--- src/rtl/jk_mod_counter_pkg.sv ---
// Shared definitions for the JK-based modulo counter.
// - jk_cmd_e : {j,k} command encodings applied to each JK cell
// - max_count: terminal (MODULO-1) value for a given modulus
package jk_mod_counter_pkg;

    // Encoded as {j, k} so a command can be assigned straight onto the cell inputs.
    typedef enum logic [1:0] {
        JkHold = 2'b00,
        JkClr  = 2'b01,
        JkSet  = 2'b10,
        JkTgl  = 2'b11
    } jk_cmd_e;

    localparam int unsigned DEFAULT_MODULO = 10;

    function automatic int unsigned max_count(input int unsigned modulo);
        return modulo - 1;
    endfunction

endpackage

--- src/rtl/jk_mod_counter_jk_cell.sv ---
// One-bit JK flip-flop, posedge clocked, asynchronous active-high reset to 0.
// Ports:
//   clk  - rising-edge clock
//   rst  - asynchronous active-high reset (q=0)
//   j, k - JK inputs: 00 hold, 01 clear, 10 set, 11 toggle
//   q    - stored bit
//   qbar - complement of q (valid during reset as well)
module jk_cell
    import jk_mod_counter_pkg::*;
(
    input  logic clk,
    input  logic rst,
    input  logic j,
    input  logic k,
    output logic q,
    output logic qbar
);

    always_ff @(posedge clk or posedge rst) begin
        if (rst) begin
            q <= 1'b0;
        end else begin
            unique case (jk_cmd_e'({j, k}))
                JkHold:  q <= q;
                JkClr:   q <= 1'b0;
                JkSet:   q <= 1'b1;
                JkTgl:   q <= ~q;
                default: q <= q;
            endcase
        end
    end

    assign qbar = ~q;

endmodule

--- src/rtl/jk_mod_counter.sv ---
// Synchronous modulo-MODULO up/down counter built from WIDTH JK cells.
// Parameters:
//   WIDTH  - counter width (2..8)
//   MODULO - modulus N (2..2^WIDTH); count sequence is 0..N-1
// Ports:
//   clk       - rising-edge clock
//   rst       - asynchronous active-high reset (q=0, wrap_flag=0)
//   en        - count enable
//   up        - direction, 1 = increment, 0 = decrement
//   load      - synchronous parallel load (priority over en)
//   load_val  - load value, clamped to MODULO-1 when out of range
//   clr_flag  - synchronous clear of wrap_flag (a coincident wrap wins)
//   q, qbar   - current count and its complement
//   tc        - combinational terminal count: the next edge wraps
//   wrap_flag - sticky flag set on every modulo wrap
module jk_mod_counter
    import jk_mod_counter_pkg::*;
#(
    parameter int unsigned WIDTH  = 4,
    parameter int unsigned MODULO = DEFAULT_MODULO
) (
    input  logic             clk,
    input  logic             rst,
    input  logic             en,
    input  logic             up,
    input  logic             load,
    input  logic [WIDTH-1:0] load_val,
    input  logic             clr_flag,
    output logic [WIDTH-1:0] q,
    output logic [WIDTH-1:0] qbar,
    output logic             tc,
    output logic             wrap_flag
);

    localparam logic [WIDTH-1:0] MAX_CNT = WIDTH'(max_count(MODULO));

    logic [WIDTH-1:0] j;
    logic [WIDTH-1:0] k;
    logic             at_max;
    logic             at_zero;

    assign at_max  = (q == MAX_CNT);
    assign at_zero = (q == '0);

    // Per-bit steering: every transition is expressed as a JK command so the
    // cells never see anything but hold/clear/set/toggle.
    always_comb begin
        logic             ones_below;
        logic             zeros_below;
        logic [WIDTH-1:0] ld_val;
        jk_cmd_e          cmd;

        j           = '0;
        k           = '0;
        ones_below  = 1'b1;
        zeros_below = 1'b1;
        cmd         = JkHold;
        ld_val      = (32'(load_val) >= MODULO) ? MAX_CNT : load_val;

        for (int i = 0; i < WIDTH; i++) begin
            cmd = JkHold;
            if (load) begin
                cmd = ld_val[i] ? JkSet : JkClr;
            end else if (en) begin
                if (up) begin
                    // At MAX the wrap clears every bit; for a full binary
                    // modulus this coincides with the toggle rule.
                    if (at_max) begin
                        cmd = JkClr;
                    end else if (ones_below) begin
                        cmd = JkTgl;
                    end
                end else begin
                    if (at_zero) begin
                        cmd = MAX_CNT[i] ? JkSet : JkClr;
                    end else if (zeros_below) begin
                        cmd = JkTgl;
                    end
                end
            end
            {j[i], k[i]} = cmd;
            ones_below   = ones_below & q[i];
            zeros_below  = zeros_below & ~q[i];
        end
    end

    for (genvar i = 0; i < WIDTH; i++) begin : g_cell
        jk_cell u_cell (
            .clk  (clk),
            .rst  (rst),
            .j    (j[i]),
            .k    (k[i]),
            .q    (q[i]),
            .qbar (qbar[i])
        );
    end

    assign tc = en & ~load & ((up & at_max) | (~up & at_zero));

    always_ff @(posedge clk or posedge rst) begin
        if (rst) begin
            wrap_flag <= 1'b0;
        end else if (tc) begin
            wrap_flag <= 1'b1;
        end else if (clr_flag) begin
            wrap_flag <= 1'b0;
        end
    end

endmodule

--- config.mk ---
export PLATFORM = asap7
export DESIGN_NAME = jk_mod_counter
export DESIGN_NICKNAME = d
export VERILOG_FILES = /design/src/rtl/jk_mod_counter_pkg.sv /design/src/rtl/jk_mod_counter_jk_cell.sv /design/src/rtl/jk_mod_counter.sv
export SDC_FILE = /design/constraint.sdc
export NUM_CORES = 1
export LEC_CHECK = 0
export BUFFER_PORTS_ARGS = -buffer_cell BUFx2_ASAP7_75t_R
export CAP_MARGIN = 40
export CORE_MARGIN = 1
export CORE_UTILIZATION = 36
export CORNER = TC
export CTS_BUF_LIST = BUFx4_ASAP7_75t_R BUFx8_ASAP7_75t_R
export CTS_CLUSTER_SIZE = 14
export DETAILED_ROUTE_END_ITERATION = 8
export PLACE_DENSITY = 0.59
export SYNTH_ARGS = -nofsm -noshare
export SYNTH_HDL_FRONTEND = slang
export SYNTH_HIERARCHICAL = 1
export SYNTH_MINIMUM_KEEP_SIZE = 0
export SYNTH_SLANG_ARGS = --single-unit
--- constraint.sdc ---
# times in ps, capacitances in fF
create_clock -name clk -period 280 [get_ports clk]
set_input_delay 56 -clock clk [delete_from_list [all_inputs] [get_ports clk]]
set_output_delay 56 -clock clk [all_outputs]
set_load 1 [all_outputs]
==> impl_results.md <==
* Status: finished clean
* TNS Setup at 0 ps
* Max stage delay on crit path at 70 ps
* Clock slew at reported path FFs at 11 ps
* Hold Vio Cnt, Final at 0
* Fmax at 3649 MHz
* Largest net degree at the start of global routing at 11
* Layout cell share with drive strength beyond 1 at 0.5000
* CTS tree: done
* Seq cells post-synth at 5
* Hold Crit Class: input pin to asynchronous set/reset pin
* Final Critical Period at 274.1 ps
* Core area at 21.81 sq um
* DRT iter0 DRCs at 24
* Seq/Total Area, Yosys at 0.2293
* First-pass GRT wire length at 283 um
* Synth area leader: DFFASRHQNx1
* Slew Viols, Final at 0
* Worst skew pair latency at 45 ps
* Combinational fraction of design power at 0.600
* Setup Viol. Count Final at 0
* Slowest CP cell: DFFASRHQNx1
* Crit-path max FO at 4
* I/O pins at 20
* Max_cap viols at 0
* CP dominant cell by count: AND3x1
* Area fraction of the dominant cell type after synthesis at 0.2293
* CP arrival at 218 ps
* N_diodes at 0
* H-tree depth at 1
* Die H at 6.792 um
* Post-synthesis cell area at 8.267 sq um
* DIE WIDTH at 6.792 um
* Setup Skew at 1.015 ps
* PD cells at 16380 nW/um^2
* Max_slew headroom at 0.8592
* LEAKAGE at 0.007923 uW
* Number of buffers created by CTS at 3
* Leading cell type in the layout, fill and taps excluded: BUFx2
* Clock network power share at 0.186
* Overall Power at 184.4 uW
* Die area at 46.13 sq um
* Overall Global Routing Usage at 0.05058
* DRC at 0
* Setup WS pre-CTS at 37.81 ps
* Sw Share at 0.4147
* Synth Net Count at 82
* Synthesized instance count at 72
* Fin crit share at 0.9788
* Overflow after GRT at 0
* Nets at 109
* Critical Path Source Type: flop
* Critical path launch point: g_cell[0].u_cell/q
* CP Cell Sequence: INVx4 > AND3x1 > AO21x1 > AND3x1 > BUFx2
* YS warnings at 36
* Cell Int Power at 107.9 uW
* DP HPWL at 138.6 um
* WL/cell at 1.326 um
* CP Data Required Time at 224 ps
* Count of input and output buffers at 19
* Syn_area_per_cell at 0.1148 sq um
* R2R Path Start: g_cell[1].u_cell/q
* GP Congestion at 0.4861
* Setup WS post-layout at 5.941 ps
* Post-DR vias/cell at 5.424
* Clk root buf: BUFx4
* NetSw at 76.45 uW
* Worst Tran Pin Value at 45.07 ps
* Synth top area cells: DFFASRHQNx1 23%, NAND2x2 7.1%, INVx1 6.3%
* RSZ-0062 raised after global routing: false
* Drt total wl at 175 um
* Initial Utilization at 0.3790
* Worst VDD drop at 0.006268 V
* Post-layout util at 0.5160
* Crit path kind: flop to output port
* Via Count at 716
* Drt pass-1 iters at 2
* Clock sink total at 5
* Most frequent cells in the layout: 19 x BUFx2, 12 x INVx1, 5 x DFFASRHQNx1, 5 x TIEHIx1
* Syn-to-layout area delta at 36.15%
* Sequential share of power at 0.213
* Vias in the first global route at 676
* Clk buf depth at 2
* # rows at 17
* Crit. End Element: output port
* Hold_buf cts at 0
* Routed Antenna Nets at 0
* Count of cell types in the netlist at 28
## stage by stage
step / hold slack [ps] / cell area [sq um] / instances
finish: 14.53 / 11.26 / 132
CTS: 14.75 / 11.17 / 131
global placement: 63.67 / 10.50 / 124
floorplan: 38.37 / 8.267 / 72
detailed placement: 63.68 / 10.50 / 124
global route: 14.23 / 11.26 / 132
## cell usage after synthesis
cell type	n
NAND2x2	4
AO211x2	1
AND4x1	1
AOI211x1	1
AND3x1	4
AND2x2	3
NOR3x1	1
BUFx6f	1
DFFASRHQNx1	5
AND4x2	1
OA21x2	4
AO221x2	2
NOR2x1	2
OR5x1	1
AOI22x1	1
AO21x1	4
INVx2	1
OR2x2	1
INVx1	12
AO32x1	3
OAI21x1	2
OR3x1	1
AND2x4	1
AND5x1	2
INVx4	4
NAND2x1	2
TIEHIx1	5
AO22x1	2
## layer usage
layer | up-vias | share of wire | global-route usage | wire, um
M5 | 0 | 0.074 | 0.03707 | 13
M6 | 0 | 0 | 0 | 0
M4 | 14 | 0.086 | 0.01335 | 15
M2 | 360 | 0.39 | 0.1099 | 69
M7 | - | 0 | 0 | 0
M1 | 293 | - | - | -
M3 | 49 | 0.44 | 0.09018 | 77
## final cells by class
cell class,count,area (sq um)
Clock buffer,4,0.4082
Inverter,17,0.9331
Timing Repair Buffer,23,1.735
Fill cell,136,10.56
Sequential cell,5,1.895
Tie cell,5,0.2187
Tap cell,34,0.9914
Multi-Input combinational cell,44,5.074
## cell families (layout without fill, tap and decap cells)
| logic type | Yosys count | in the layout | share of synthesized area |
|---|---|---|---|
| DFF | 5 | 5 | 0.2293 |
| AOI/OAI and AO/OA | 20 | 20 | 0.2998 |
| and+or+nand+nor | 24 | 24 | 0.3139 |
| other | 5 | 5 | 0.02646 |
| buffers and inverters | 18 | 44 | 0.1305 |
## power by group through the flow
stage / Sequential [uW] / Clock, uW / Combinational (uW)
2_1_floorplan: 40.6 / 0 / 80.1
3_3_place_gp: 39.6 / 0 / 104
3_5_place_dp: 39.8 / 0 / 104
4_1_cts: 39.4 / 34.9 / 110
5_1_grt: 39.8 / 35.8 / 115
6_report: 39.3 / 34.4 / 111
## state kept, by name, summed over array words and instances, names as in the netlist
signal           cells
wrap_flag            1
g_cell.u_cell/q      4
## path summary, 6_finish.rpt
check,to,slack (ps),cells past startpoint
max in group asynchronous,g_cell[2].u_cell/q,250,2
setup / recovery,tc,6,5
setup reg to reg,g_cell[2].u_cell/q,35,6
hold / removal,g_cell[0].u_cell/q,15,2
min in group clk,wrap_flag,35,3
hold reg to reg,wrap_flag,72,2
## worst max-delay path: cells and delay by family (launching register included)
| family | cells | cell delay (ps) |
|---|---|---|
| compound gates | 1 | 18 |
| flops | 1 | 70 |
| simple gates | 2 | 50 |
| buf+inv | 2 | 35 |
## what timing repair did
action,CTS,global route
resized for setup,0,0
setup buffers,3,1
setup endpoints to repair,1,1
(Power assumes the default switching activity.)
